--- src/rtl/fifo_pkg.sv ---
// fifo_pkg: shared helpers and status type for the streaming FIFO family.
package fifo_pkg;
    localparam int STATUS_CW = 16;
    typedef struct packed {
        logic [STATUS_CW-1:0] count;
        logic                 almost_full;
        logic                 almost_empty;
        logic                 full;
        logic                 empty;
    } fifo_status_t;
    function automatic int count_w(input int depth);
        return $clog2(depth + 1);
    endfunction
    function automatic int ptr_w(input int depth);
        return (depth > 1) ? $clog2(depth) : 1;
    endfunction
    // Explicit wrap so non-power-of-2 depths work.
    function automatic int ptr_inc(input int ptr, input int depth);
        return (ptr == depth - 1) ? 0 : ptr + 1;
    endfunction
endpackage

--- src/rtl/fifo_mem.sv ---
// fifo_mem: DEPTH x WIDTH register array, synchronous write, asynchronous read, no reset.
module fifo_mem #(
    parameter int WIDTH = 8,
    parameter int DEPTH = 16,
    parameter int PW    = 4
) (
    input  logic             clk,
    input  logic             i_we,
    input  logic [PW-1:0]    i_waddr,
    input  logic [WIDTH-1:0] i_wdata,
    input  logic [PW-1:0]    i_raddr,
    output logic [WIDTH-1:0] o_rdata
);
    logic [WIDTH-1:0] r_mem [DEPTH];
    always_ff @(posedge clk)
        if (i_we) r_mem[i_waddr] <= i_wdata;
    assign o_rdata = r_mem[i_raddr];
endmodule

--- src/rtl/sync_fifo_vr.sv ---
// sync_fifo_vr: FWFT synchronous FIFO with valid/ready on both sides,
// occupancy count, registered almost flags and synchronous flush.
module sync_fifo_vr import fifo_pkg::*; #(
    parameter int WIDTH    = 8,
    parameter int DEPTH    = 16,
    parameter int AF_LEVEL = DEPTH - 2,
    parameter int AE_LEVEL = 2,
    parameter int CW       = count_w(DEPTH)
) (
    input  logic             clk,
    input  logic             rstn,
    input  logic             flush,
    input  logic             valid_w,
    output logic             ready_w,
    input  logic [WIDTH-1:0] data_w,
    output logic             valid_r,
    input  logic             ready_r,
    output logic [WIDTH-1:0] data_r,
    output logic [CW-1:0]    count,
    output logic             almost_full,
    output logic             almost_empty
);
    localparam int PW = ptr_w(DEPTH);
    logic [PW-1:0] r_wr_ptr, r_rd_ptr;
    logic [CW-1:0] r_count, w_count_nxt;
    logic          r_af, r_ae, w_wr, w_rd;
    assign ready_w      = r_count != CW'(DEPTH);
    assign valid_r      = r_count != '0;
    assign count        = r_count;
    assign almost_full  = r_af;
    assign almost_empty = r_ae;
    assign w_wr = valid_w && ready_w && !flush;
    assign w_rd = valid_r && ready_r && !flush;
    always_comb
        w_count_nxt = flush           ? '0 :
                      (w_wr && !w_rd) ? r_count + 1'b1 :
                      (w_rd && !w_wr) ? r_count - 1'b1 : r_count;
    // Flags follow the next-state count so they line up with count.
    always_ff @(posedge clk or negedge rstn)
        if (!rstn) begin
            r_wr_ptr <= '0;
            r_rd_ptr <= '0;
            r_count  <= '0;
            r_af     <= 1'b0;
            r_ae     <= 1'b1;
        end else begin
            r_wr_ptr <= flush ? '0 : w_wr ? PW'(ptr_inc(32'(r_wr_ptr), DEPTH)) : r_wr_ptr;
            r_rd_ptr <= flush ? '0 : w_rd ? PW'(ptr_inc(32'(r_rd_ptr), DEPTH)) : r_rd_ptr;
            r_count  <= w_count_nxt;
            r_af     <= w_count_nxt >= CW'(AF_LEVEL);
            r_ae     <= w_count_nxt <= CW'(AE_LEVEL);
        end
    fifo_mem #(.WIDTH(WIDTH), .DEPTH(DEPTH), .PW(PW)) u_mem (
        .clk     (clk),
        .i_we    (w_wr),
        .i_waddr (r_wr_ptr),
        .i_wdata (data_w),
        .i_raddr (r_rd_ptr),
        .o_rdata (data_r)
    );
endmodule

--- config.mk ---
export PLATFORM = asap7
export DESIGN_NAME = sync_fifo_vr
export DESIGN_NICKNAME = d
export VERILOG_FILES = /design/src/rtl/fifo_pkg.sv /design/src/rtl/fifo_mem.sv /design/src/rtl/sync_fifo_vr.sv
export SDC_FILE = /design/constraint.sdc
export NUM_CORES = 1
export LEC_CHECK = 0
export BUFFER_PORTS_ARGS = -buffer_cell BUFx4_ASAP7_75t_R
export CAP_MARGIN = 20
export CELL_PAD_IN_SITES_DETAIL_PLACEMENT = 0
export CELL_PAD_IN_SITES_GLOBAL_PLACEMENT = 2
export CORE_MARGIN = 1
export CORE_UTILIZATION = 30
export CORNER = TC
export CTS_CLUSTER_SIZE = 14
export DETAILED_ROUTE_END_ITERATION = 6
export GPL_TIMING_DRIVEN = 1
export HOLD_SLACK_MARGIN = 8.0
export PLACE_DENSITY = 0.72
export SLEW_MARGIN = 20
export SYNTH_ARGS = -nofsm -noshare
export SYNTH_HDL_FRONTEND = slang
export SYNTH_HIERARCHICAL = 1
export SYNTH_MINIMUM_KEEP_SIZE = 0
export SYNTH_SLANG_ARGS = --single-unit
export TNS_END_PERCENT = 10
--- constraint.sdc ---
# times in ps, capacitances in fF
create_clock -name clk -period 425 [get_ports clk]
set_input_delay 21.25 -clock clk [delete_from_list [all_inputs] [get_ports clk]]
set_output_delay 21.25 -clock clk [all_outputs]
set_load 10 [all_outputs]
==> results.py, run 1 <==
metrics = {
    "status": {
        "status": "complete, no violations",
    },
    "routing": {
        "first_pass_iters": 4,
        "finalWirelength_mm": 2.11,
        "route.vias.total": 6794,
        "wl_per_cell_um": 2.11,
        "postRouteAntennaNets": 0,
        "drt_iter0_markers": 137,
        "drc": 0,
        "detail_route.vias_per_cell": 6.77,
    },
    "sta": {
        "fin_crit_sh_pct": 97.1,
        "final.min_clock_period_ps": 413,
        "whs_ps": 15.8,
        "rsz0062_at_grt": "no",
        "max_freq_mhz": 2420,
        "fin_setup_tns_ps": 0,
        "tightest_slew_ps": 142,
        "finClkSkew_ps": 5.71,
        "hold_viol": 0,
        "max_slew_margin_pct": 55.5,
        "slew_viol_final": 0,
        "setup_viol": 0,
    },
    "critical_path": {
        "reg2reg_to": "u_mem/r_mem[13][2]$_DFFE_PP_",
        "crit_path_end_kind": "output pin",
        "crit_start": "r_rd_ptr[1]$_DFFE_PN0P_",
        "critPathArrivalTime_ps": 392,
        "crit_required_ps": 404,
        "reg2reg_from": "count[1]$_DFF_PN0_",
        "cp-start-kind": "flip-flop",
        "cp_max_fo": 40,
        "crit_type": "reg2out",
        "reg2reg_depth": 6,
        "reg2reg_slack_ps": 67,
    },
    "clocking": {
        "clk_latency_ps": 83,
        "cts_made_buffers": 17,
        "cts_tree": "built",
        "clk_pin_slew_ps": 16,
        "cts_root_buf": "BUFx4",
        "clockBufferDepth": 2,
        "cts.sinks": 143,
        "cts_htree_levels": 4,
    },
    "floorplan": {
        "row_count": 69,
        "core_area_um2": 349,
        "die_x_um": 20.8,
        "die_area_um2": 432,
        "floorplan.initialDensity_pct": 30.3,
        "ioPinCount": 30,
        "fp.dieH_um": 20.8,
    },
    "logic_synthesis": {
        "yosys.area.top_type": "DFFHQNx1",
        "netlist_area_um2": 106,
        "ys_ff_latch": 143,
        "synth.area.top_cells": "DFFHQNx1 (35%), NAND2x1 (14%), OA21x2 (9.4%)",
        "synth_most_common_cell": "NAND2x1",
        "yosys_warnings": 33,
        "ys_async_sr_fraction_pct": 10.5,
        "syn_area_per_cell_um2": 0.131,
        "synth_cell_types": 39,
        "synthCells": 810,
        "synth.top_cells.by_count": "NAND2x1 (168), DFFHQNx1 (128), OA21x2 (97), INVx1 (86), OA211x2 (64)",
        "seq_area_frac_synth_pct": 40.7,
        "synth_top_area_share_pct": 35.3,
        "synth_flop_cell": "DFFHQNx1",
    },
    "place": {
        "place_inst": 943,
        "placed_cell_area_um2": 107,
        "routabilityCongestion": 0.529,
        "dpl.hpwl_mm": 1.31,
        "io_buffer_count": 29,
    },
    "finish": {
        "fin_cells": 1003,
        "ff_latch_area_um2": 43.0,
        "syn_to_final_growth_pct": 9.80,
        "final_cell_area_um2": 116,
        "diodes": 0,
        "multi_input_area_um2": 50.1,
        "drive_gt1_share_pct": 39.5,
        "fillers": 1694,
        "fin_nets": 865,
    },
    "run": {
        "cap_violations": 0,
    },
    "pwr": {
        "power.density_nw_per_um2": 10300,
        "ir_drop_mv": 3.74,
        "finalPower_w": 0.00119,
        "p_leak_nw": 110,
    },
    "grt": {
        "grt_pass1_vias": 6170,
        "grt_pass1_wl_mm": 3.30,
        "grt_max_degree": 47,
        "grtUsageTotal_pct": 6.09,
        "grt_overflow": 0,
    },
    "min_path": {
        "holdCritPathClass": "in2reg",
        "holdPathStages": 5,
        "min_from": "flush",
        "min_to": "r_wr_ptr[0]$_DFFE_PN0P_",
    },
}
where the power goes:
group          switching [W]  internal [W]
logic               0.000116      0.000126
registers          0.0000263      0.000436
clock network       0.000170      0.000318
total               0.000313      0.000880
cells in the final DEF (no fill, tap or decap), types with 3 or more instances in the layout:
cell         count
BUFx4           30
DFFASRHQNx1     15
AO21x2           9
INVx3            4
OR5x1           11
OR2x2            4
BUFx2           27
INVx1           85
BUFx24           5
XNOR2x2          5
OA33x2          16
AND3x1          10
DFFHQNx1       128
NOR2x1          35
OA211x2         64
AND2x2          19
NAND2x1        168
OA21x2          97
TIEHIx1         15
OR3x1            4
BUFx4f           3
OR4x1            8
INVx2            6
AO21x1          31
BUFx3           20
BUFx10          20
AND4x1           3
INVx5            3
how the worst max path moves through the flow:
| stage | to | slack, ps | cells past startpoint |
|---|---|---|---|
| after floorplan | u_mem/r_mem[13][0]$_DFFE_PP_ | 83 | 8 |
| after global placement | u_mem/r_mem[13][2]$_DFFE_PP_ | 77 | 6 |
| after detailed placement | u_mem/r_mem[13][6]$_DFFE_PP_ | 68 | 6 |
| after CTS | data_r[7] | 6 | 7 |
| after global routing | data_r[2] | 3 | 7 |
| final | data_r[2] | 12 | 7 |
registers in the layout, indices dropped and copies added, names as in the netlist:
| name | flops |
|---|---|
| u_mem/r_mem | 128 |
| count | 5 |
| r_rd_ptr | 4 |
| r_wr_ptr | 4 |
| almost_empty | 1 |
| almost_full | 1 |
cell type report:
cell class	instances	area share, %
sequential	143	37.0
clock buffer	27	5.40
clock inverter	5	0.427
timing repair buffer	79	6.26
multi-input combinational	501	43.1
timing repair inverter	1	0.0502
inverter	94	3.72
tie	15	0.565
tap	138	3.46
stage by stage:
| stage | worst slack [ps] | utilization, % |
|---|---|---|
| 6_report | 12.2 | 33.3 |
| 4_1_cts | 5.91 | 33.2 |
| 5_1_grt | 2.92 | 33.3 |
| 3_5_place_dp | 68.3 | 30.7 |
| 3_3_place_gp | 76.7 | 30.7 |
| 2_1_floorplan | 83.4 | - |
per-layer routing:
metal | vias to the layer above | GRT usage (%) | routed length (um)
M6 | 0 | 0 | 0
M7 | - | 0 | 0
M1 | 2766 | - | -
M2 | 3809 | 15.1 | 979
M3 | 195 | 11.7 | 998
M5 | 0 | 1.34 | 39
M4 | 24 | 1.62 | 96
kinds of logic after synthesis:
| logic type | after synthesis | share of synthesized area [%] |
|---|---|---|
| flops | 143 | 40.7 |
| buf+inv | 165 | 12.0 |
| other cells | 1 | 0.0413 |
| compound gates | 225 | 23.3 |
| xor+xnor | 6 | 0.923 |
| simple gates | 270 | 23.1 |
timing repair:
action	CTS	global route
hold buffers	26	0
cloned	1	0
setup buffers	1	0
endpoints found under the setup margin	8	7
resized for setup	2	3
hold endpoints to repair	152	0
critical path, stage by stage (launching register included):
cell and delay (ps):
DFFASRHQNx1 72, INVx4 28, BUFx10 37, NAND2x1 14, OA211x2 37, OA33x2 42, AND2x2 23, BUFx4 35
Note: power is estimated with default switching activity, not from simulation.
==> run 2, diff against run 1 <==
CORE_ASPECT_RATIO = 0.75   (was unset)
REMOVE_ABC_BUFFERS = 1   (was unset)
==> run 2 against run 1 <==
- clock-buffer cell count increased by 2
- via count rose by 3.3%
- critical path type unchanged
- global-route usage is 0.25 points higher
- largest power group unchanged
- utilization increased by 0.75 points
- die area up 0.18%
==> results.py, run 2 (synthesis results as in run 1) <==
metrics = {
    "routing": {
        "wl_m2_mm": 1.15,
        "detail_route.vias_per_cell": 7.04,
        "m4_length_um": 127,
        "wl_per_cell_um": 2.28,
        "wl_m3_um": 961,
        "first_pass_iters": 4,
        "drc": 0,
        "postRouteAntennaNets": 0,
        "drt_iter0_markers": 214,
        "finalWirelength_mm": 2.28,
        "route.vias.total": 7018,
    },
    "clocking": {
        "clk_pin_slew_ps": 12,
        "clk_latency_ps": 82,
        "cts_htree_levels": 4,
        "cts.sinks": 143,
        "cts_made_buffers": 17,
        "cts_tree": "built",
        "cts_root_buf": "BUFx8",
        "clockBufferDepth": 2,
    },
    "sta": {
        "setup_viol": 0,
        "whs_ps": 11.7,
        "rsz0062_at_grt": "no",
        "tightest_slew_ps": 141,
        "max_slew_margin_pct": 56.1,
        "max_freq_mhz": 2410,
        "fin_crit_sh_pct": 97.6,
        "finClkSkew_ps": 11.9,
        "fin_setup_tns_ps": 0,
        "final.min_clock_period_ps": 415,
        "slew_viol_final": 0,
        "hold_viol": 0,
    },
    "pwr": {
        "swShare_pct": 25.8,
        "p_clk_share_pct": 42.7,
        "p_leak_nw": 113,
        "power.density_nw_per_um2": 10500,
        "p_sw_w": 0.000319,
        "finalPower_w": 0.00124,
        "power_frac_seq_pct": 37.6,
        "p_int_w": 0.000918,
        "ir_drop_mv": 5.16,
        "power_frac_comb_pct": 19.7,
    },
    "finish": {
        "final_cell_area_um2": 117,
        "fin_nets": 880,
        "ff_latch_area_um2": 43.0,
        "syn_to_final_growth_pct": 10.9,
        "regMostFlops": "u_mem/r_mem",
        "drive_gt1_share_pct": 40.4,
        "final_core_util_pct": 34.0,
        "fillers": 1627,
        "largest_reg_flops": 128,
        "layout_commonest_cell": "NAND2x1",
        "final_cell_mix": "NAND2x1 (168), DFFHQNx1 (128), OA21x2 (97)",
        "diodes": 0,
        "multi_input_area_um2": 50.1,
    },
    "grt": {
        "grt_pass1_wl_mm": 3.38,
        "grt_max_degree": 43,
        "grt_pass1_vias": 6020,
        "grtUsageTotal_pct": 6.34,
        "grt_overflow": 0,
    },
    "critical_path": {
        "crit_path_end_kind": "output pin",
        "slowest_delay_ps": 79,
        "crit_type": "reg2out",
        "cp-start-kind": "flip-flop",
        "timing.critical_path.max_delay_family": "buffers and inverters",
        "critPathArrivalTime_ps": 393,
        "cp_max_fo": 42,
        "cp_cell_sequence": "INVx4 -> BUFx10 -> NAND2x1 -> OA211x2 -> OA33x2 -> AND2x2 -> BUFx4",
        "crit_required_ps": 404,
        "critPathSlowestCell": "DFFASRHQNx1",
        "crit_buf_inv": 3,
    },
    "status": {
        "status": "complete, no violations",
    },
    "floorplan": {
        "fp.dieH_um": 18.3,
        "ioPinCount": 30,
        "die_x_um": 23.7,
        "row_count": 59,
        "die_area_um2": 432,
        "core_area_um2": 345,
        "floorplan.initialDensity_pct": 30.7,
    },
    "place": {
        "placed_cell_area_um2": 107,
        "io_buffer_count": 29,
        "dpl.hpwl_mm": 1.34,
        "routabilityCongestion": 0.530,
    },
    "run": {
        "cap_violations": 0,
    },
    "min_path": {
        "holdCritPathClass": "in2reg",
    },
}
==> run 2: cell types whose count changed in the layout (fill, tap and decap cells not counted), moves of 2 or more <==
cell,delta
BUFx16f,+16
BUFx10,-15
BUFx3,+9
BUFx2,+7
BUFx24,-4
INVx5,-3
BUFx6f,+2
==> run 2: through the flow <==
stage | std cells | worst slack [ps]
3_5_place_dp | 924 | 66.2
2_1_floorplan | 753 | -225
5_1_grt | 997 | 1.75
3_3_place_gp | 924 | 74.1
4_1_cts | 986 | 6.12
6_report | 997 | 10.3
==> run 2: power groups by stage <==
| stage | registers [W] | logic [W] | clock network, W |
|---|---|---|---|
| after floorplan | 0.000474 | 0.000187 | 0 |
| after global placement | 0.000475 | 0.000238 | 0 |
| after detailed placement | 0.000474 | 0.000238 | 0 |
| after CTS | 0.000466 | 0.000244 | 0.000533 |
| after global routing | 0.000467 | 0.000254 | 0.000547 |
| final | 0.000465 | 0.000243 | 0.000529 |
==> run 2: tightest hold or removal path, stage by stage <==
cell and delay [ps]:
BUFx4 27, INVx2 13, AO211x2 29, OAI21x1 11
==> run 2: area by class of cell <==
cell class | instances | area share [%]
multi-input combinational | 501 | 42.7
sequential | 143 | 36.7
timing repair buffer | 93 | 7.16
clock buffer | 29 | 6.17
inverter | 94 | 3.68
tap | 118 | 2.93
tie | 15 | 0.559
clock inverter | 2 | 0.0994
timing repair inverter | 2 | 0.0994
==> run 2: layer usage <==
metal / global-route usage (%) / part of all wire [%] / up-vias
M1: - / - / 2796
M2: 17.2 / 50 / 3903
M3: 10.6 / 42 / 276
M4: 1.92 / 5.6 / 43
M5: 1.57 / 1.8 / 0
M6: 0 / 0 / 0
M7: 0 / 0 / -
==> run 2: path summary, 6_finish.rpt <==
path / start / end / slack (ps) / cells past startpoint
setup / recovery: r_rd_ptr[1]$_DFFE_PN0P_ / data_r[4] / 10 / 7
max in group asynchronous: rstn / almost_empty$_DFF_PN1_ / 359 / 5
setup reg to reg: count[1]$_DFF_PN0_ / u_mem/r_mem[1][0]$_DFFE_PP_ / 61 / 7
min in group asynchronous: rstn / count[1]$_DFF_PN0_ / 15 / 5
hold / removal: valid_w / r_wr_ptr[0]$_DFFE_PN0P_ / 12 / 4
hold reg to reg: u_mem/r_mem[4][7]$_DFFE_PP_ / u_mem/r_mem[4][7]$_DFFE_PP_ / 66 / 2
==> run 2: repair_timing <==
item | in CTS | in global routing
setup buffers | 0 | 9
endpoints found under the hold margin | 147 | 0
cloned | 0 | 2
endpoints found under the setup margin | 5 | 8
resized for setup | 2 | 0
hold buffers | 31 | 0
==> run 3, diff against run 2 <==
BUFFER_PORTS_ARGS = -buffer_cell BUFx2_ASAP7_75t_R   (was -buffer_cell BUFx4_ASAP7_75t_R)
CORE_UTILIZATION = 25   (was 30)
PLACE_DENSITY = 0.63   (was 0.72)
==> run 3 against run 2 <==
- via count is 1.1% lower
- final cell count up 0.50%
- sequential cell count unchanged
- utilization fell by 6.1 points
- register-to-register slack worse by 8 ps
- clock-buffer cell count decreased by 7
- wire length is 0.97% higher
- critical path depth is the same
- sequential share of layout area up 0.41 points
- highest routed layer unchanged
==> results.py, run 3 (synthesis results as in run 1) <==
metrics = {
    "routing": {
        "route.vias.total": 6942,
        "detail_route.vias_per_cell": 6.93,
        "drt_iter0_markers": 165,
        "wl_per_cell_um": 2.29,
        "first_pass_iters": 3,
        "postRouteAntennaNets": 0,
        "finalWirelength_mm": 2.30,
        "drc": 0,
    },
    "min_path": {
        "holdPathStages": 3,
        "min_from": "data_w[0]",
        "holdCritPathClass": "in2reg",
        "min_to": "u_mem/r_mem[12][0]$_DFFE_PP_",
    },
    "sta": {
        "slew_viol_final": 0,
        "tightest_slew_ps": 140,
        "hold_viol": 0,
        "fin_crit_sh_pct": 96.2,
        "setup_viol": 0,
        "max_freq_mhz": 2450,
        "max_slew_margin_pct": 56.1,
        "finClkSkew_ps": 10.2,
        "rsz0062_at_grt": "no",
        "final.min_clock_period_ps": 409,
    },
    "clocking": {
        "clk_pin_slew_ps": 13,
        "cts_htree_levels": 4,
        "cts_made_buffers": 17,
        "clk_latency_ps": 82,
        "cts_root_buf": "BUFx8",
        "clockBufferDepth": 2,
        "cts_tree": "built",
        "cts.sinks": 143,
    },
    "floorplan": {
        "die_x_um": 25.8,
        "fp.dieH_um": 19.8,
        "floorplan.initialDensity_pct": 25.4,
        "core_area_um2": 416,
        "ioPinCount": 30,
        "row_count": 65,
        "die_area_um2": 510,
    },
    "finish": {
        "final_cell_mix": "NAND2x1 (168), DFFHQNx1 (128), OA21x2 (97)",
        "multi_input_area_um2": 50.1,
        "largest_reg_flops": 128,
        "ff_latch_area_um2": 43.0,
        "diodes": 0,
        "drive_gt1_share_pct": 40.0,
        "regMostFlops": "u_mem/r_mem",
        "layout_commonest_cell": "NAND2x1",
        "final_cell_area_um2": 116,
        "fillers": 1880,
        "syn_to_final_growth_pct": 9.69,
        "fin_nets": 872,
    },
    "pwr": {
        "ir_drop_mv": 3.03,
        "finalPower_w": 0.00120,
        "power.density_nw_per_um2": 10400,
        "p_leak_nw": 110,
    },
    "place": {
        "placed_cell_area_um2": 107,
        "io_buffer_count": 29,
        "dpl.hpwl_mm": 1.49,
        "routabilityCongestion": 0.527,
    },
    "grt": {
        "grt_max_degree": 35,
        "grt_overflow": 0,
        "grtUsageTotal_pct": 5.50,
        "grt_pass1_vias": 6128,
        "grt_pass1_wl_mm": 3.42,
    },
    "status": {
        "status": "complete, no violations",
    },
    "critical_path": {
        "critPathArrivalTime_ps": 388,
        "cp_max_fo": 17,
        "reg2reg_slack_ps": 53,
        "crit_path_end_kind": "output pin",
        "crit_required_ps": 404,
        "reg2reg_from": "count[1]$_DFF_PN0_",
        "reg2reg_depth": 7,
        "reg2reg_to": "u_mem/r_mem[10][3]$_DFFE_PP_",
        "cp-start-kind": "flip-flop",
        "crit_type": "reg2out",
    },
    "run": {
        "cap_violations": 0,
    },
}
run 3: through the flow:
step	hold WS (ps)	setup slack, ps	setup TNS [ps]	utilization, %	instances
4_1_cts	8.06	0.187	0	27.8	998
5_1_grt	8.58	3.67	0	27.9	1002
6_report	7.99	16.1	0	27.9	1002
3_5_place_dp	32.6	59.9	0	25.7	945
2_1_floorplan	-5.42	-225	-1945	-	753
3_3_place_gp	32.4	65.1	0	25.7	945
run 3: layout make-up:
type	count	area share, %
timing repair inverter	1	0.0503
multi-input combinational	501	43.1
timing repair buffer	86	6.03
sequential	143	37.1
tie	15	0.565
clock buffer	22	5.19
inverter	94	3.73
clock inverter	10	0.967
tap	130	3.27
run 3: where the power goes:
group / internal [W] / switching, W / total [W] / leakage (nW)
logic: 0.000119 / 0.000115 / 0.000234 / 69.3
registers: 0.000438 / 0.0000264 / 0.000465 / 30.1
clock network: 0.000308 / 0.000196 / 0.000504 / 10.5
total: 0.000865 / 0.000338 / 0.00120 / 110
run 3: worst max-delay path: stages, from the launching register on:
cell	delay [ps]
DFFASRHQNx1	73
INVx5	31
BUFx3	45
NAND2x1	12
OA211x2	36
OA33x2	40
AND2x2	22
BUFx2	34
run 3: what timing repair did:
action                                  in CTS  in global routing
setup buffers                                0                  1
hold endpoints to repair                   147                  6
gates cloned                                 0                  1
gates resized for setup                      2                  2
hold buffers                                21                  2
endpoints found under the setup margin       6                  8
run 3: layer usage:
layer  up-vias  GRT usage, %  wire (um)
M6           0             0          0
M3         231          9.16        940
M2        3902          14.9       1210
M1        2781             -          -
M4          28          1.60        106
M7           -             0          0
M5           0          1.36         36
run 3: worst max path at each step:
stage                                  from                          end  slack, ps  cells past startpoint
floorplan           r_rd_ptr[1]$_DFFE_PN0P_                    data_r[0]       -225                      4
global placement         count[1]$_DFF_PN0_  u_mem/r_mem[8][7]$_DFFE_PP_         65                      7
detailed placement       count[1]$_DFF_PN0_  u_mem/r_mem[8][2]$_DFFE_PP_         60                      7
CTS                 r_rd_ptr[1]$_DFFE_PN0P_                    data_r[5]        0.2                      7
global route        r_rd_ptr[1]$_DFFE_PN0P_                    data_r[0]          4                      7
finish              r_rd_ptr[1]$_DFFE_PN0P_                    data_r[0]         16                      7
